This design was run with modified .lib files in place of the original ASAP7 PDK's. Gate delays, capacitances and power were changed (see the excerpt below), so these are not the results of the original ASAP7. The PDK's .lef, .gds and wire RC files are unchanged.

## config.mk

```make
export PLATFORM = asap7
export DESIGN_NAME = axil_reg_slave
export DESIGN_NICKNAME = d
export VERILOG_FILES = /design/src/rtl/axil_reg_slave.sv
export SDC_FILE = /design/constraint.sdc
export NUM_CORES = 1
export LEC_CHECK = 0
export ABC_AREA = 1
export BUFFER_PORTS_ARGS = -buffer_cell BUFx2_ASAP7_75t_R
export CORE_ASPECT_RATIO = 0.5
export CORE_MARGIN = 2
export CORE_UTILIZATION = 55
export CORNER = TC
export DETAILED_ROUTE_END_ITERATION = 7
export GPL_TIMING_DRIVEN = 1
export PLACE_DENSITY = 0.85
export SYNTH_ARGS = -nofsm -noshare
export SYNTH_HDL_FRONTEND = slang
export SYNTH_SLANG_ARGS = --single-unit
export TC_NLDM_LIB_FILES = /design/modified/asap7sc7p5t_AO_RVT_TT_nldm_211120.lib /design/modified/asap7sc7p5t_INVBUF_RVT_TT_nldm_220122.lib /design/modified/asap7sc7p5t_OA_RVT_TT_nldm_211120.lib /design/modified/asap7sc7p5t_SIMPLE_RVT_TT_nldm_211120.lib /design/modified/asap7sc7p5t_SEQ_RVT_TT_nldm_220123.lib
```

## constraint.sdc

```tcl
# times in ps, capacitances in fF
create_clock -name clk -period 599 [get_ports clk]
set_input_delay 0 -clock clk [delete_from_list [all_inputs] [get_ports clk]]
set_output_delay 0 -clock clk [all_outputs]
set_load 10 [all_outputs]
```

## src/rtl/axil_reg_slave.sv

```systemverilog
// axil_reg_slave: AXI4-Lite slave register bank.
// REG_NUM read/write control registers followed by STAT_NUM read-only status
// registers in word-index space. Unmapped indices answer DECERR, writes to
// status registers answer SLVERR. Write-commit and status-read pulses are
// exported so user logic can react to register traffic (e.g. clear-on-read).
module axil_reg_slave #(
    parameter int ADDR_WIDTH = 32,
    parameter int DATA_WIDTH = 32,
    parameter int REG_NUM    = 16,
    parameter int STAT_NUM   = 8
) (
    input  logic                           clk,
    input  logic                           rst_n,
    input  logic                           s_awvalid,
    output logic                           s_awready,
    input  logic [ADDR_WIDTH-1:0]          s_awaddr,
    input  logic [2:0]                     s_awprot,
    input  logic                           s_wvalid,
    output logic                           s_wready,
    input  logic [DATA_WIDTH-1:0]          s_wdata,
    input  logic [DATA_WIDTH/8-1:0]        s_wstrb,
    output logic                           s_bvalid,
    input  logic                           s_bready,
    output logic [1:0]                     s_bresp,
    input  logic                           s_arvalid,
    output logic                           s_arready,
    input  logic [ADDR_WIDTH-1:0]          s_araddr,
    input  logic [2:0]                     s_arprot,
    output logic                           s_rvalid,
    input  logic                           s_rready,
    output logic [DATA_WIDTH-1:0]          s_rdata,
    output logic [1:0]                     s_rresp,
    output logic [REG_NUM*DATA_WIDTH-1:0]  ctrl_reg,
    output logic [REG_NUM-1:0]             ctrl_wr_pulse,
    input  logic [STAT_NUM*DATA_WIDTH-1:0] stat_in,
    output logic [STAT_NUM-1:0]            stat_rd_pulse
);

    localparam int STRB_W   = DATA_WIDTH / 8;
    localparam int ADDR_LSB = $clog2(STRB_W);
    localparam int IDX_W    = ADDR_WIDTH - ADDR_LSB;

    localparam logic [1:0] RESP_OKAY   = 2'b00;
    localparam logic [1:0] RESP_SLVERR = 2'b10;
    localparam logic [1:0] RESP_DECERR = 2'b11;

    // Word index of a byte address; byte-offset bits are dropped.
    function automatic logic [IDX_W-1:0] addr_idx(input logic [ADDR_WIDTH-1:0] a);
        return a[ADDR_WIDTH-1:ADDR_LSB];
    endfunction

    // One-hot select of the control register addressed (all zero if not RW).
    function automatic logic [REG_NUM-1:0] rw_onehot(input logic [ADDR_WIDTH-1:0] a);
        logic [REG_NUM-1:0] oh;
        oh = '0;
        for (int i = 0; i < REG_NUM; i++) begin
            oh[i] = (addr_idx(a) == IDX_W'(i));
        end
        return oh;
    endfunction

    // One-hot select of the status register addressed (all zero if not RO).
    function automatic logic [STAT_NUM-1:0] ro_onehot(input logic [ADDR_WIDTH-1:0] a);
        logic [STAT_NUM-1:0] oh;
        oh = '0;
        for (int j = 0; j < STAT_NUM; j++) begin
            oh[j] = (addr_idx(a) == IDX_W'(REG_NUM + j));
        end
        return oh;
    endfunction

    // Write-path state
    logic                  aw_hold_r;
    logic [ADDR_WIDTH-1:0] aw_addr_r;
    logic                  w_hold_r;
    logic [DATA_WIDTH-1:0] w_data_r;
    logic [STRB_W-1:0]     w_strb_r;
    logic                  bvalid_r;
    logic [1:0]            bresp_r;
    logic [REG_NUM-1:0]    ctrl_wr_pulse_r;
    logic [DATA_WIDTH-1:0] ctrl_r [REG_NUM];

    // Read-path state
    logic                  rvalid_r;
    logic [DATA_WIDTH-1:0] rdata_r;
    logic [1:0]            rresp_r;
    logic [STAT_NUM-1:0]   stat_rd_pulse_r;

    // Write-path combinational helpers
    logic                  aw_hs_s;
    logic                  w_hs_s;
    logic                  commit_s;
    logic [REG_NUM-1:0]    commit_oh_s;
    logic                  commit_ro_s;
    logic                  aw_hold_nx_s;
    logic                  w_hold_nx_s;
    logic                  bvalid_nx_s;
    logic [ADDR_WIDTH-1:0] aw_addr_nx_s;
    logic [REG_NUM-1:0]    wr_pulse_nx_s;

    // Read-path combinational helpers
    logic                  ar_hs_s;
    logic [REG_NUM-1:0]    rd_rw_oh_s;
    logic [STAT_NUM-1:0]   rd_ro_oh_s;
    logic [DATA_WIDTH-1:0] rd_data_s;
    logic [1:0]            rd_resp_s;

    // Protection bits and byte offsets carry no meaning for this block.
    logic unused_s;
    assign unused_s = ^{s_awprot, s_arprot, s_awaddr[ADDR_LSB-1:0],
                        s_araddr[ADDR_LSB-1:0], aw_addr_r[ADDR_LSB-1:0]};

    assign aw_hs_s     = s_awvalid && !aw_hold_r && !bvalid_r;
    assign w_hs_s      = s_wvalid  && !w_hold_r  && !bvalid_r;
    assign commit_s    = aw_hold_r && w_hold_r && !bvalid_r;
    assign commit_oh_s = rw_onehot(aw_addr_r);
    assign commit_ro_s = |ro_onehot(aw_addr_r);
    assign aw_addr_nx_s = aw_hs_s ? s_awaddr : aw_addr_r;

    // Next-state of holds/bvalid, used to register the commit pulse so it is
    // high exactly during the commit cycle rather than one cycle late.
    always_comb begin
        if (commit_s) begin
            aw_hold_nx_s = 1'b0;
        end else if (aw_hs_s) begin
            aw_hold_nx_s = 1'b1;
        end else begin
            aw_hold_nx_s = aw_hold_r;
        end

        if (commit_s) begin
            w_hold_nx_s = 1'b0;
        end else if (w_hs_s) begin
            w_hold_nx_s = 1'b1;
        end else begin
            w_hold_nx_s = w_hold_r;
        end

        if (commit_s) begin
            bvalid_nx_s = 1'b1;
        end else if (bvalid_r && s_bready) begin
            bvalid_nx_s = 1'b0;
        end else begin
            bvalid_nx_s = bvalid_r;
        end

        if (aw_hold_nx_s && w_hold_nx_s && !bvalid_nx_s) begin
            wr_pulse_nx_s = rw_onehot(aw_addr_nx_s);
        end else begin
            wr_pulse_nx_s = '0;
        end
    end

    // AW/W holding registers, write response and commit pulse.
    always_ff @(posedge clk or negedge rst_n) begin
        if (!rst_n) begin
            aw_hold_r       <= 1'b0;
            aw_addr_r       <= '0;
            w_hold_r        <= 1'b0;
            w_data_r        <= '0;
            w_strb_r        <= '0;
            bvalid_r        <= 1'b0;
            bresp_r         <= RESP_OKAY;
            ctrl_wr_pulse_r <= '0;
        end else begin
            aw_hold_r       <= aw_hold_nx_s;
            w_hold_r        <= w_hold_nx_s;
            bvalid_r        <= bvalid_nx_s;
            ctrl_wr_pulse_r <= wr_pulse_nx_s;
            if (aw_hs_s) begin
                aw_addr_r <= s_awaddr;
            end
            if (w_hs_s) begin
                w_data_r <= s_wdata;
                w_strb_r <= s_wstrb;
            end
            if (commit_s) begin
                if (|commit_oh_s) begin
                    bresp_r <= RESP_OKAY;
                end else if (commit_ro_s) begin
                    bresp_r <= RESP_SLVERR;
                end else begin
                    bresp_r <= RESP_DECERR;
                end
            end
        end
    end

    // Control registers: byte-wise update on commit to an RW index.
    always_ff @(posedge clk or negedge rst_n) begin
        if (!rst_n) begin
            for (int i = 0; i < REG_NUM; i++) begin
                ctrl_r[i] <= '0;
            end
        end else begin
            for (int i = 0; i < REG_NUM; i++) begin
                for (int b = 0; b < STRB_W; b++) begin
                    if (commit_s && commit_oh_s[i] && w_strb_r[b]) begin
                        ctrl_r[i][b*8 +: 8] <= w_data_r[b*8 +: 8];
                    end
                end
            end
        end
    end

    assign ar_hs_s    = s_arvalid && !rvalid_r;
    assign rd_rw_oh_s = rw_onehot(s_araddr);
    assign rd_ro_oh_s = ro_onehot(s_araddr);

    // Read data mux: AND-OR over one-hot selects, zero when unmapped.
    always_comb begin
        rd_data_s = '0;
        for (int i = 0; i < REG_NUM; i++) begin
            rd_data_s = rd_data_s | ({DATA_WIDTH{rd_rw_oh_s[i]}} & ctrl_r[i]);
        end
        for (int j = 0; j < STAT_NUM; j++) begin
            rd_data_s = rd_data_s |
                        ({DATA_WIDTH{rd_ro_oh_s[j]}} & stat_in[j*DATA_WIDTH +: DATA_WIDTH]);
        end
        if ((|rd_rw_oh_s) || (|rd_ro_oh_s)) begin
            rd_resp_s = RESP_OKAY;
        end else begin
            rd_resp_s = RESP_DECERR;
        end
    end

    // Read response register; data held stable until the R handshake.
    always_ff @(posedge clk or negedge rst_n) begin
        if (!rst_n) begin
            rvalid_r        <= 1'b0;
            rdata_r         <= '0;
            rresp_r         <= RESP_OKAY;
            stat_rd_pulse_r <= '0;
        end else begin
            if (ar_hs_s) begin
                rvalid_r        <= 1'b1;
                rdata_r         <= rd_data_s;
                rresp_r         <= rd_resp_s;
                stat_rd_pulse_r <= rd_ro_oh_s;
            end else begin
                stat_rd_pulse_r <= '0;
                if (rvalid_r && s_rready) begin
                    rvalid_r <= 1'b0;
                end
            end
        end
    end

    assign s_awready     = !aw_hold_r && !bvalid_r;
    assign s_wready      = !w_hold_r && !bvalid_r;
    assign s_bvalid      = bvalid_r;
    assign s_bresp       = bresp_r;
    assign s_arready     = !rvalid_r;
    assign s_rvalid      = rvalid_r;
    assign s_rdata       = rdata_r;
    assign s_rresp       = rresp_r;
    assign ctrl_wr_pulse = ctrl_wr_pulse_r;
    assign stat_rd_pulse = stat_rd_pulse_r;

    for (genvar gi = 0; gi < REG_NUM; gi++) begin : g_ctrl_flat
        assign ctrl_reg[gi*DATA_WIDTH +: DATA_WIDTH] = ctrl_r[gi];
    end

endmodule

```

## asap7_excerpts/config.mk

```make
# Excerpt of asap7/config.mk
# A value set with ?= is a default, which the design's own settings replace.
export DONT_USE_CELLS          = *x1p*_ASAP7* *xp*_ASAP7*
export DONT_USE_CELLS          += SDF* ICG*
export PLACE_DENSITY ?= 0.60
export MIN_ROUTING_LAYER       ?= M2
export MIN_CLK_ROUTING_LAYER   ?= M4
export MAX_ROUTING_LAYER       ?= M7
```

## asap7_excerpts/tech.lef

```lef
# Excerpt of asap7/lef/asap7_tech_1x_201209.lef
LAYER M2
  TYPE ROUTING ;
  DIRECTION HORIZONTAL ;
  WIDTH 0.018 ;
  PITCH 0.045 0.036 ;
END M2
LAYER M3
  TYPE ROUTING ;
  DIRECTION VERTICAL ;
  PITCH 0.036 ;
  WIDTH 0.018 ;
END M3
LAYER M4
  TYPE ROUTING ;
  DIRECTION HORIZONTAL ;
  PITCH 0.048 ;
  WIDTH 0.024 ;
END M4
LAYER M5
  TYPE ROUTING ;
  DIRECTION VERTICAL ;
  PITCH 0.048 ;
  WIDTH 0.024 ;
END M5
LAYER M6
  TYPE ROUTING ;
  DIRECTION HORIZONTAL ;
  PITCH 0.064 ;
  WIDTH 0.032 ;
END M6
LAYER M7
  TYPE ROUTING ;
  DIRECTION VERTICAL ;
  PITCH 0.064 ;
  WIDTH 0.032 ;
  TYPE ROUTING ;
  DIRECTION VERTICAL ;
END M7
# Excerpt of asap7/lef/asap7sc7p5t_28_R_1x_220121a.lef
SITE asap7sc7p5t
  CLASS CORE ;
  SIZE 0.054 BY 0.270 ;
END asap7sc7p5t
```

## asap7_excerpts/setRC.tcl

```tcl
# Excerpt of asap7/setRC.tcl
# Resistance in kohm and capacitance in fF, per um of wire. Final timing uses extracted values instead.
set_layer_rc -layer M2 -resistance 4.62311E-02 -capacitance 1.84542E-01
set_layer_rc -layer M3 -resistance 3.63251E-02 -capacitance 1.53955E-01
set_layer_rc -layer M4 -resistance 2.03083E-02 -capacitance 1.89434E-01
set_layer_rc -layer M5 -resistance 1.93005E-02 -capacitance 1.71593E-01
set_layer_rc -layer M6 -resistance 1.18619E-02 -capacitance 1.76146E-01
set_layer_rc -layer M7 -resistance 1.25311E-02 -capacitance 1.47030E-01
set_wire_rc -signal -resistance 3.23151E-02 -capacitance 1.73323E-01
set_wire_rc -clock -resistance 5.13971E-02 -capacitance 1.44549E-01
```

## asap7_excerpts/modified/cells.lib

```liberty
/* modified .lib: these are not the original PDK's values */
/* An excerpt, not the whole library; the values are the modified ones that the flow read. It holds,
   for a selection of cell families, the type with the most total area after synthesis of the first
   run. It also covers part of the worst setup path after layout of the first run. Delay tables are
   given for some arcs of that path, cut to the rows and columns near its slews and loads. The other
   tables are samples, cut to their first index points. Units and nominal conditions, the same in
   each file, are given once. Everything else is left out. */
/* /design/modified/asap7sc7p5t_AO_RVT_TT_nldm_211120.lib (modified) */
library (asap7sc7p5t_AO_RVT_TT_nldm_211120) {
  delay_model : table_lookup;
  capacitive_load_unit (1,ff);
  leakage_power_unit : "1pW";
  time_unit : "1ps";
  voltage_unit : "1V";
  nom_voltage : 0.7;
  lu_table_template (delay_template_7x7_x1) {
    variable_1 : input_net_transition;
    variable_2 : total_output_net_capacitance;
  }
  cell (AO21x1_ASAP7_75t_R) {
    area : 0.08748;
    leakage_power () {
      value : 90.9998;
    }
    pin (Y) {
      direction : output;
      function : "(A1 * A2) + (B)";
      timing () {
        related_pin : "A1";
        timing_sense : positive_unate;
        timing_type : combinational;
        cell_rise (delay_template_7x7_x1) {
          index_1 ("5, 10");
          index_2 ("0.72, 1.44");
          values ( \
            "12.6214, 15.0986", \
            "13.46, 15.9361" \
          );
        }
      }
    }
    pin (A1) {
      direction : input;
      capacitance : 0.67835;
      rise_capacitance : 0.67835;
      fall_capacitance : 0.667924;
    }
    pin (A2) {
      direction : input;
      capacitance : 0.695424;
      rise_capacitance : 0.695424;
      fall_capacitance : 0.694924;
    }
    pin (B) {
      direction : input;
      capacitance : 0.696299;
      rise_capacitance : 0.688702;
      fall_capacitance : 0.696299;
    }
  }
}
/* /design/modified/asap7sc7p5t_INVBUF_RVT_TT_nldm_220122.lib (modified) */
library (asap7sc7p5t_INVBUF_RVT_TT_nldm_211120) {
  lu_table_template (delay_template_7x7_x1) {
    variable_1 : input_net_transition;
    variable_2 : total_output_net_capacitance;
  }
  power_lut_template (power_template_7x7_x1) {
    variable_1 : input_transition_time;
    variable_2 : total_output_net_capacitance;
  }
  cell (BUFx2_ASAP7_75t_R) {
    area : 0.0729;
    leakage_power () {
      value : 124.148;
    }
    pin (Y) {
      direction : output;
      function : "A";
      timing () {
        related_pin : "A";
        timing_sense : positive_unate;
        timing_type : combinational;
        cell_rise (delay_template_7x7_x1) {
          index_1 ("5, 10");
          index_2 ("1.44, 2.88");
          values ( \
            "12.6829, 15.1661", \
            "14.0143, 16.4452" \
          );
        }
      }
    }
    pin (A) {
      direction : input;
      capacitance : 0.609078;
      rise_capacitance : 0.609078;
      fall_capacitance : 0.609022;
    }
  }
  cell (INVx1_ASAP7_75t_R) {
    area : 0.04374;
    leakage_power () {
      value : 35.2996;
    }
    pin (Y) {
      direction : output;
      function : "!A";
      internal_power () {
        related_pin : "A";
        rise_power (power_template_7x7_x1) {
          index_1 ("5, 10");
          index_2 ("0.72, 1.44, 2.88");
          values ( \
            "0.144675, 0.148461, 0.151018", \
            "0.138322, 0.141893, 0.142987" \
          );
        }
      }
    }
    pin (A) {
      direction : input;
      capacitance : 0.650924;
      rise_capacitance : 0.650924;
      fall_capacitance : 0.650629;
    }
  }
  cell (INVx2_ASAP7_75t_R) {
    area : 0.05832;
    pin (Y) {
      direction : output;
      function : "!A";
      timing () {
        related_pin : "A";
        timing_sense : negative_unate;
        timing_type : combinational;
        cell_rise (delay_template_7x7_x1) {
          index_1 ("40, 80");
          index_2 ("1.44, 2.88");
          values ( \
            "14.8689, 20.0835", \
            "20.0249, 27.2426" \
          );
        }
      }
    }
    pin (A) {
      direction : input;
      capacitance : 1.25245;
      rise_capacitance : 1.25245;
      fall_capacitance : 1.25119;
    }
  }
}
/* /design/modified/asap7sc7p5t_OA_RVT_TT_nldm_211120.lib (modified) */
library (asap7sc7p5t_OA_RVT_TT_nldm_211120) {
  lu_table_template (delay_template_7x7_x1) {
    variable_1 : input_net_transition;
    variable_2 : total_output_net_capacitance;
  }
  cell (OA21x2_ASAP7_75t_R) {
    area : 0.10206;
    leakage_power () {
      value : 115.584;
    }
    pin (Y) {
      direction : output;
      function : "(A1 * B) + (A2 * B)";
      timing () {
        related_pin : "A2";
        timing_sense : positive_unate;
        timing_type : combinational;
        cell_fall (delay_template_7x7_x1) {
          index_1 ("20, 40, 80, 160");
          index_2 ("1.44, 2.88");
          values ( \
            "26.285, 29.5057", \
            "31.8823, 35.1216", \
            "39.9241, 43.3628", \
            "51.1865, 54.8813" \
          );
        }
      }
    }
    pin (A1) {
      direction : input;
      capacitance : 0.54359;
      rise_capacitance : 0.536202;
      fall_capacitance : 0.54359;
    }
    pin (A2) {
      direction : input;
      capacitance : 0.573193;
      rise_capacitance : 0.572246;
      fall_capacitance : 0.573193;
    }
    pin (B) {
      direction : input;
      capacitance : 0.561201;
      rise_capacitance : 0.561201;
      fall_capacitance : 0.553809;
    }
  }
}
/* /design/modified/asap7sc7p5t_SIMPLE_RVT_TT_nldm_211120.lib (modified) */
library (asap7sc7p5t_SIMPLE_RVT_TT_nldm_211120) {
  lu_table_template (delay_template_7x7_x1) {
    variable_1 : input_net_transition;
    variable_2 : total_output_net_capacitance;
  }
  power_lut_template (power_template_7x7_x1) {
    variable_1 : input_transition_time;
    variable_2 : total_output_net_capacitance;
  }
  cell (AND3x1_ASAP7_75t_R) {
    area : 0.08748;
    leakage_power () {
      value : 85.646;
    }
    pin (Y) {
      direction : output;
      function : "(A * B * C)";
      timing () {
        related_pin : "A";
        timing_sense : positive_unate;
        timing_type : combinational;
        cell_rise (delay_template_7x7_x1) {
          index_1 ("5, 10");
          index_2 ("0.72, 1.44, 2.88");
          values ( \
            "24.3126, 28.511, 35.6912", \
            "25.7509, 30.0019, 37.0995" \
          );
        }
      }
    }
    pin (A) {
      direction : input;
      capacitance : 0.760784;
      rise_capacitance : 0.759942;
      fall_capacitance : 0.760784;
    }
    pin (B) {
      direction : input;
      capacitance : 0.713389;
      rise_capacitance : 0.713389;
      fall_capacitance : 0.69802;
    }
    pin (C) {
      direction : input;
      capacitance : 0.712454;
      rise_capacitance : 0.712454;
      fall_capacitance : 0.695667;
    }
  }
  cell (NAND2x1_ASAP7_75t_R) {
    area : 0.08748;
    leakage_power () {
      value : 45.6178;
    }
    pin (Y) {
      direction : output;
      function : "(!A) + (!B)";
      timing () {
        related_pin : "A";
        timing_sense : negative_unate;
        timing_type : combinational;
        cell_rise (delay_template_7x7_x1) {
          index_1 ("5, 10");
          index_2 ("0.72, 1.44");
          values ( \
            "8.19791, 10.5396", \
            "9.55307, 11.9717" \
          );
        }
      }
    }
    pin (A) {
      direction : input;
      capacitance : 1.33675;
      rise_capacitance : 1.33675;
      fall_capacitance : 1.28786;
    }
    pin (B) {
      direction : input;
      capacitance : 1.33695;
      rise_capacitance : 1.33494;
      fall_capacitance : 1.33695;
    }
  }
  cell (NOR2x1_ASAP7_75t_R) {
    area : 0.08748;
    leakage_power () {
      value : 49.2377;
    }
    pin (Y) {
      direction : output;
      function : "(!A * !B)";
      timing () {
        related_pin : "B";
        timing_sense : negative_unate;
        timing_type : combinational;
        cell_fall (delay_template_7x7_x1) {
          index_1 ("80, 160, 320");
          index_2 ("5.76, 11.52, 23.04");
          values ( \
            "34.0918, 48.8017, 74.9308", \
            "46.2634, 65.8689, 95.1748", \
            "62.6242, 88.9756, 129.265" \
          );
        }
      }
      internal_power () {
        related_pin : "B";
        rise_power (power_template_7x7_x1) {
          index_1 ("5, 10");
          index_2 ("0.72, 1.44, 2.88");
          values ( \
            "0.355806, 0.36278, 0.36779", \
            "0.344526, 0.355256, 0.358232" \
          );
        }
      }
    }
    pin (A) {
      direction : input;
      capacitance : 0.951292;
      rise_capacitance : 0.915556;
      fall_capacitance : 0.951292;
    }
    pin (B) {
      direction : input;
      capacitance : 0.966321;
      rise_capacitance : 0.966321;
      fall_capacitance : 0.963974;
    }
  }
  cell (OR3x1_ASAP7_75t_R) {
    area : 0.08748;
    leakage_power () {
      value : 69.1505;
    }
    pin (Y) {
      direction : output;
      function : "(A) + (B) + (C)";
      timing () {
        related_pin : "A";
        timing_sense : positive_unate;
        timing_type : combinational;
        cell_rise (delay_template_7x7_x1) {
          index_1 ("20, 40, 80");
          index_2 ("11.52, 23.04, 46.08");
          values ( \
            "40.2181, 70.1573, 130.015", \
            "42.8323, 72.7954, 132.651", \
            "46.2442, 76.1977, 136.062" \
          );
        }
      }
      timing () {
        related_pin : "B";
        timing_sense : positive_unate;
        timing_type : combinational;
        cell_rise (delay_template_7x7_x1) {
          index_1 ("80, 160, 320");
          index_2 ("23.04, 46.08");
          values ( \
            "77.3454, 137.186", \
            "82.2367, 142.172", \
            "87.8282, 148.135" \
          );
        }
      }
    }
    pin (A) {
      direction : input;
      capacitance : 0.567849;
      rise_capacitance : 0.567849;
      fall_capacitance : 0.565836;
    }
    pin (B) {
      direction : input;
      capacitance : 0.53094;
      rise_capacitance : 0.520073;
      fall_capacitance : 0.53094;
    }
    pin (C) {
      direction : input;
      capacitance : 0.531214;
      rise_capacitance : 0.519334;
      fall_capacitance : 0.531214;
    }
  }
  cell (TIEHIx1_ASAP7_75t_R) {
    area : 0.04374;
    leakage_power () {
      value : 0.47349;
    }
    pin (H) {
      direction : output;
      function : "1";
    }
  }
}
/* /design/modified/asap7sc7p5t_SEQ_RVT_TT_nldm_220123.lib (modified) */
library (asap7sc7p5t_SEQ_RVT_TT_nldm_220123) {
  lu_table_template (delay_template_7x7) {
    variable_1 : input_net_transition;
    variable_2 : total_output_net_capacitance;
  }
  power_lut_template (passive_power_template_7x1) {
    variable_1 : input_transition_time;
  }
  cell (DFFASRHQNx1_ASAP7_75t_R) {
    area : 0.37908;
    leakage_power () {
      value : 178.904;
    }
    pin (QN) {
      direction : output;
      function : "IQN";
      timing () {
        related_pin : "CLK";
        timing_sense : non_unate;
        timing_type : rising_edge;
        cell_fall (delay_template_7x7) {
          index_1 ("10, 20, 40");
          index_2 ("2.88, 5.76");
          values ( \
            "84.8028, 101.321", \
            "88.9366, 105.457", \
            "95.9079, 112.434" \
          );
        }
      }
    }
    pin (CLK) {
      direction : input;
      capacitance : 0.560108;
      rise_capacitance : 0.560108;
      fall_capacitance : 0.557926;
      internal_power () {
        when : "(!D * !RESETN * !SETN * !QN)";
        rise_power (passive_power_template_7x1) {
          index_1 ("5, 10, 20");
          values ( \
            "0.432563, 0.427855, 0.419949" \
          );
        }
      }
    }
    pin (D) {
      direction : input;
      capacitance : 0.679632;
      rise_capacitance : 0.679632;
      fall_capacitance : 0.676094;
    }
    pin (RESETN) {
      direction : input;
      capacitance : 0.895146;
      rise_capacitance : 0.895146;
      fall_capacitance : 0.892162;
    }
    pin (SETN) {
      direction : input;
      capacitance : 1.30613;
      rise_capacitance : 1.30346;
      fall_capacitance : 1.30613;
    }
    ff (IQN,IQNN) {
      clear : "!SETN";
      clocked_on : "CLK";
      next_state : "!D";
      preset : "!RESETN";
    }
  }
}
```

(results with the modified .lib)
* Use of the excerpt's cells after synthesis of the first run *
cells by type
  cell type         number  area (sq um)
  DFFASRHQNx1       641     242.990
  NOR2x1            1030    90.104
  INVx1             916     40.066
  AO21x1            424     37.092
  OR3x1             258     22.570
  NAND2x1           229     20.033
  OA21x2            165     16.840
  BUFx2             166     12.101
  AND3x1            32      2.799
  INVx2             13      0.758
  TIEHIx1           1       0.044
  other types (25)  929     132.036
  all cells         4804    617.434

* Slew, load and delay along the final worst setup path of the first run *
Loads are pin plus wire capacitance. Wire resistance can move a delay away from a plain table lookup.

start of the path
  path type = flip-flop to flip-flop
  clock arrival at the launching flip-flop = 74.7 ps

arcs
  cell type    timing arc  edge in and out  wire delay to the input (ps)  input slew (ps)  load capacitance (fF)  cell delay (ps)
  DFFASRHQNx1  CLK->QN     rise->fall       0.0                           19.6             5.33                   102.6
  INVx2        A->Y        fall->rise       0.4                           68.6             1.51                   18.8
  OR3x1        A->Y        rise->rise       0.2                           21.8             27.95                  75.1
  OR3x1        B->Y        rise->rise       14.8                          183.8            27.30                  88.2
  NOR2x1       B->Y        rise->fall       14.8                          178.1            7.37                   53.1
  OA21x2       A2->Y       fall->fall       1.8                           75.2             0.78                   37.4

end of the path
  arrival time = 482.0 ps
  data required time = 658.0 ps
  slack = 176.0 ps

(results with the modified .lib)
==> results of run 1 <==
[cell type report]
type,instances,area (sq um)
Clock buffer,42,14.7
Clock inverter,16,2.08
Fill cell,4676,336
Inverter,934,41.3
Multi-Input combinational cell,2928,307
Sequential cell,641,243
Tap cell,218,6.36
Tie cell,641,28.0
Timing Repair Buffer,1785,133
[critical path, cell delays in order, from the launching register on]
cell and delay, ps:
DFFASRHQNx1 103, INVx2 19, OR3x1 75, OR3x1 88, NOR2x1 53, OA21x2 37
[cells by family after synthesis]
| kind of cell | synth area share |
|---|---|
| flip-flops | 0.394 |
| AND/OR/NAND/NOR | 0.385 |
| other | 0.0000708 |
| AO/OA/AOI/OAI | 0.112 |
| buffers and inverters | 0.109 |
[cells in the mapped netlist]
library cell,instances
NAND2x1,229
AO21x2,16
INVx4,3
AND2x2,6
OR5x1,1
NAND3x1,4
DFFASRHQNx1,641
NAND2x2,6
OA21x2,165
INVx3,2
OR3x1,258
OR4x1,10
AOI22x1,14
AND5x1,1
AND3x1,32
TIEHIx1,1
OR4x2,5
INVx2,13
AO21x1,424
BUFx6f,22
BUFx2,166
BUFx3,91
NOR2x1,1030
INVx1,916
OR3x2,2
BUFx4f,5
AND2x4,1
OAI21x1,12
OR2x2,78
NOR3x1,532
BUFx4,12
NOR2x2,36
BUFx12f,4
AO31x2,23
AOI21x1,40
NOR3x2,3
[routing by layer]
| layer | global-route usage | vias up | part of all wire | routed length (microns) |
|---|---|---|---|---|
| M7 | 0.000315 | - | 0.00023 | 6 |
| M3 | 0.406 | 7684 | 0.45 | 11700 |
| M2 | 0.370 | 29513 | 0.23 | 5930 |
| M5 | 0.104 | 56 | 0.096 | 2460 |
| M1 | - | 18470 | - | - |
| M4 | 0.137 | 1683 | 0.22 | 5560 |
| M6 | 0.0000424 | 12 | 0.0018 | 46 |
[worst max-delay path by stage]
stage / startpoint / endpoint / slack, ps
final: s_bvalid / ctrl_reg[55] / 176
after global routing: s_bvalid / ctrl_reg[114] / 174
after CTS: s_bvalid / ctrl_reg[113] / 194
after detailed placement: s_bvalid / ctrl_reg[108] / 207
after global placement: s_bvalid / ctrl_reg[114] / 212
after floorplan: s_rvalid / s_rdata[18] / 248
[per-stage QoR]
stage                      util  hold WS [ps]  setup WS, ps  instances  power [mW]
final                     0.698          7.84           176       7205        4.26
after global routing      0.698          4.81           174       7205        4.29
after CTS                 0.697         0.191           194       7202        4.17
after detailed placement  0.630          4.13           207       6349        2.57
after global placement    0.630          2.68           212       6349        2.55
after floorplan               -         -26.0           248       5444        2.32
[timing repair]
item | in CTS | in global routing
hold buffers | 795 | 1
hold endpoints to repair | 242 | 1
setup endpoints to repair | 0 | 0
[power by group through the flow]
stage                     Clock, mW  Combinational [mW]  Sequential (mW)
after floorplan                   0               0.768             1.55
after global placement            0               0.953             1.60
after detailed placement          0               0.963             1.60
after CTS                      1.35                1.25             1.57
after global routing           1.38                1.32             1.58
final                          1.37                1.31             1.58
==> results.md, run 1 <==
- GPL Wtd Cong: 0.680
- Vias/cell: 7.97
- Antenna Diode Count: 0
- Total GRT Usage: 0.205
- Crit path time final: 423 ps
- # port buffers: just over 900
- Setup bufs post-CTS: 0
- Total clock buffers created by CTS: 31
- Commonest cells after routing, fill and taps aside: BUFx2 (1732), NOR2x1 (1030), INVx1 (914)
- Num rows: 87
- Most common cell after layout, fill and taps aside: BUFx2
- Total Nets Final: 7331
- Largest buffer count on any clock path: 3
- Final worst-path cycle share: 0.706
- Crit path kind: reg2reg
- Layout Skew: roughly 13 ps
- Area of the mapped netlist: 617 sq um
- Synthesized flop and latch total: 641
- Relative slew slack: -0.168
- Cell accounting for the most synthesized area: DFFASRHQNx1
- Mean Syn Cell Area: 0.129 sq um
- Logic pwr share: 0.308
- Top cells by area, synth: DFFASRHQNx1 (39%), NOR2x1 (15%), NOR3x1 (14%)
- Highest clock rate: 2360 MHz
- HP Class: in2reg
- Final Cell Area: roughly 780 sq um
- Sequential share of the synthesized area: 0.394
- Leak: 445 nW
- Final Hold Viols: 0
- Status: finished with violations
- Fraction of layout cells with a size suffix above 1: 0.315
- Synth top area share: 0.394
- CTS Root Cell: BUFx16f
- First-pass GRT wire length: 34.5 mm
- Largest net degree at the start of global routing: 124
- I/O pins: 946
- DRC Markers: 0
- GR Overflow Total: 0
- Via count: 57418
- Psw: 1.51 mW
- Wire length per cell after detailed routing: 3.56 microns
- Worst hold endpoint: aw_addr_r[9]
- Failing checks: max-slew violations
- Full die area: about 1400 sq um
- Starting Density: 0.556
- Flop pwr share: 0.370
- CP Max Fanout: 30
- R2r setup slk: roughly 180 ps
- Clock tree sinks: 641
- Placed Area: 700 sq um
- Peak supply drop: about 4.3 mV
- Setup_tns: 0 ps
- Power per cell area: 5500 nW/um^2
- Final ANT Viol Nets: 0
- Worst EP arrival: 482 ps
- Vias in the first global route: ~50000
- Clk pwr share: 0.321
- Max reg flops: 512
- Count of warnings emitted by yosys: 1
- Worst R2R Start: s_bvalid
- Drt first-iter violations: 1710
- Crit Reg-Reg Endpoint: ctrl_reg[55]
- Clock transition at path regs: 20 ps
- Detailed Routing Iterations Pass 1: 8
- Worst slew pin tran: 374 ps
- R2R cell count: 5
- Htree depth: 1
- Maxcap violations: 0
- Worst hold path cell count: 8
- Area Overhead vs Synth: 25.6%
- Worst-skew pair later-pin latency: approximately 78 ps
- DIE WIDTH: about 51 microns
- Hold_sp: s_awaddr[9]
- CTS tree: built
- Final setup fails: 0
- Critical Path Source Type: register
- Required time worst endpoint: 658 ps
- Final Max Slew Viols: 29
- Cells after Synth: 4804
- Internal Dissipation: 2.76 mW
- Routed WL: 25.7 mm
- DP Wirelength: 18.4 mm
- Yosys cell types: 36
- Crit. End Element: register
- DIE HEIGHT: 27.7 microns
- Core box area: 1110 sq um
- Switching Share: 0.354
- RSZ-0062 raised after global routing: no
Power figures use the tool's default switching activity.
==> run 2: changes to the inputs <==
--- a/config.mk
+++ b/config.mk
@@ -9,11 +9,11 @@
 export BUFFER_PORTS_ARGS = -buffer_cell BUFx2_ASAP7_75t_R
 export CORE_ASPECT_RATIO = 0.5
 export CORE_MARGIN = 2
-export CORE_UTILIZATION = 55
+export CORE_UTILIZATION = 52
 export CORNER = TC
 export DETAILED_ROUTE_END_ITERATION = 7
 export GPL_TIMING_DRIVEN = 1
-export PLACE_DENSITY = 0.85
+export PLACE_DENSITY = 0.84
 export SYNTH_ARGS = -nofsm -noshare
 export SYNTH_HDL_FRONTEND = slang
 export SYNTH_SLANG_ARGS = --single-unit
==> constraint.sdc (replaced) <==
# times in ps, capacitances in fF
create_clock -name clk -period 360 [get_ports clk]
set_input_delay 0 -clock clk [delete_from_list [all_inputs] [get_ports clk]]
set_output_delay 0 -clock clk [all_outputs]
set_load 10 [all_outputs]
(results with the modified .lib)
==> results.md, run 2 (synthesized netlist as in run 1, its figures left out) <==
- Total Nets Final: 7506 (+2.4%)
- First-pass GRT wire length: 34.9 mm (+1.1%)
- CTS tree: built
- Core box area: 1170 sq um (+5.2%)
- Full die area: 1500 sq um (+5.1%)
- Final setup fails: 0 (unchanged)
- Clk pwr share: 0.325 (+0.004)
- Via count: 57819 (+0.70%)
- Critical Path Source Type: register
- Final Cell Area: 792 sq um (+2.1%)
- Largest buffer count on any clock path: 3 (unchanged)
- Antenna Diode Count: 0 (unchanged)
- Vias/cell: 7.83 (-1.8%)
- Total GRT Usage: 0.198 (-0.00751)
- Drt first-iter violations: 1677 (-1.9%)
- R2r setup slk: 2 ps (-174 ps)
- Status: finished, final reports clean
- Slowest cell on crit path: DFFASRHQNx1
- Power per cell area: 9460 nW/um^2 (+72%)
- Crit path cell chain: INVx2 -> OR3x1 -> BUFx3 -> OR3x1 -> BUFx6f -> NOR2x1 -> OA21x2
- Final worst-path cycle share: 0.996 (+0.289)
- I/O pins: 946 (unchanged)
- Max reg flops: 512 (unchanged)
- Worst hold endpoint: w_data_r[16]
- DRC Markers: 0 (unchanged)
- Final WS setup: 1.61 ps (-174 ps)
- Most common cell after layout, fill and taps aside: BUFx2
- R2R cell count: 7 (+2)
- Logic pwr share: 0.336 (+0.028)
- Num rows: 89 (+2.3%)
- Required time worst endpoint: 408 ps (-250 ps)
- Final ANT Viol Nets: 0 (unchanged)
- Commonest cells after routing, fill and taps aside: BUFx2 (1789), NOR2x1 (1028), INVx1 (914)
- CTS Root Cell: BUFx16f
- Worst-skew pair later-pin latency: 76 ps (about the same)
- Placed Area: 710 sq um (+1.5%)
- Htree depth: 1 (unchanged)
- Starting Density: 0.528 (-0.0276)
- Crit path kind: reg2reg
- DIE WIDTH: 52.7 microns (+2.6%)
- Crit Reg-Reg Endpoint: ctrl_reg[18]
- Detailed Routing Iterations Pass 1: 6 (-2)
- Fraction of layout cells with a size suffix above 1: 0.333 (+0.0171)
- Worst EP arrival: 406 ps (-76 ps)
- # port buffers: 935 (unchanged)
- Most common cell on crit path: OR3x1
- Flop pwr share: 0.339 (-0.031)
- Vias in the first global route: 50858 (+1.0%)
- DP Wirelength: 19.2 mm (+4.4%)
- Setup_tns: 0 ps (unchanged)
- Worst hold path cell count: 7 (-1)
- Hold_sp: s_wdata[16]
- Utilization after layout: 0.677 (-0.0206)
- Total clock buffers created by CTS: 31 (unchanged)
- GPL Wtd Cong: 0.684 (+0.69%)
- Internal Dissipation: 4.94 mW (+79%)
- Highest clock rate: 2790 MHz (+18%)
- HP Class: in2reg
- RSZ-0062 raised after global routing: no
- Relative slew slack: 0.0419 (+0.210)
- Switching Share: 0.341 (-0.0130)
- Largest net degree at the start of global routing: 95 (-23%)
- Wire length per cell after detailed routing: 3.51 microns (-1.6%)
- Crit. End Element: register
- Dpl ws: 21.2 ps (-186 ps)
- Worst slew pin tran: 307 ps (-67.3 ps)
- Peak supply drop: 7.56 mV (+74%)
- Leak: 470 nW (+5.7%)
- Layout Skew: 11.9 ps (-0.683 ps)
- Final Max Slew Viols: 0 (-100%)
- DIE HEIGHT: 28.4 microns (+2.4%)
- Area Overhead vs Synth: 28.3%
- CP Max Fanout: 36 (+20%)
- Final Hold Viols: 0 (unchanged)
- Maxcap violations: 0 (unchanged)
- Routed WL: 25.9 mm (+0.87%)
- GR Overflow Total: 0 (unchanged)
- Worst R2R Start: s_bvalid
- Power Total: 7.49 mW (+76%)
- Psw: 2.55 mW (+69%)
- Crit path time final: 358 ps (-64.6 ps)
- Crit-path max cell delay: 103 ps (about the same)
- Clock transition at path regs: 18 ps (-2 ps)
- Clock tree sinks: 641 (unchanged)
run 2: cell count changes in the layout (fill, tap and decap cells not counted), moves of 2 or more:
cell / change
NOR2x1: -2
INVx3: -4
BUFx3: +107
BUFx4f: -2
BUFx24: +2
NOR2x2: +2
BUFx6f: +16
BUFx2: +57
run 2: critical path: cells and delay by family (launching register included):
kind            cells  cell delay [ps]
simple gates        3              107
flops               1              103
buf+inv             3               67
compound gates      1               30
run 2: routing by layer:
metal | global-route usage | routed length (microns) | up-vias
M3 | 0.388 | 11600 | 7600
M7 | 0.000976 | 19 | -
M2 | 0.360 | 5960 | 29689
M5 | 0.105 | 2610 | 48
M4 | 0.126 | 5640 | 1654
M1 | - | - | 18820
M6 | 0 | 30 | 8
run 2: power by group through the flow:
stage	logic [mW]	registers [mW]	clock network, mW
after floorplan	1.28	2.58	0
after global placement	1.81	2.59	0
after detailed placement	1.83	2.59	0
after CTS	2.35	2.54	2.40
after global routing	2.54	2.54	2.46
final	2.52	2.54	2.44
run 2: final cells by class:
class	count	area, sq um
tie cells	641	28.0
repair buffers	1960	148
clock buffers	46	16.3
fillers	4955	377
flip-flops and latches	641	243
well taps	223	6.50
multi-input cells	2928	307
inverters	934	41.3
clock inverters	12	1.85
run 2: worst max path at each step:
stage | startpoint | to | slack (ps) | cells past startpoint
global placement | aw_addr_r[21] | ctrl_reg[121] | 28 | 9
CTS | aw_addr_r[23] | ctrl_reg[110] | 7 | 9
floorplan | s_rvalid | s_rdata[18] | 9 | 9
detailed placement | aw_addr_r[23] | ctrl_reg[125] | 21 | 9
finish | s_bvalid | ctrl_reg[18] | 2 | 7
global route | s_bvalid | ctrl_reg[55] | 0.02 | 7
run 2: stage by stage:
step / cells / hold slack (ps)
finish: 7385 / 3.43
global route: 7385 / 3.48
CTS: 7370 / 0.0985
detailed placement: 6463 / -0.651
global placement: 6463 / 1.04
floorplan: 5444 / -26.0
run 2: repair_timing:
action                                  in CTS  in global routing
setup buffers                                0                 14
endpoints found under the hold margin      734                  2
gates resized for setup                      0                  3
endpoints found under the setup margin       0                 34
hold buffers                               849                  1
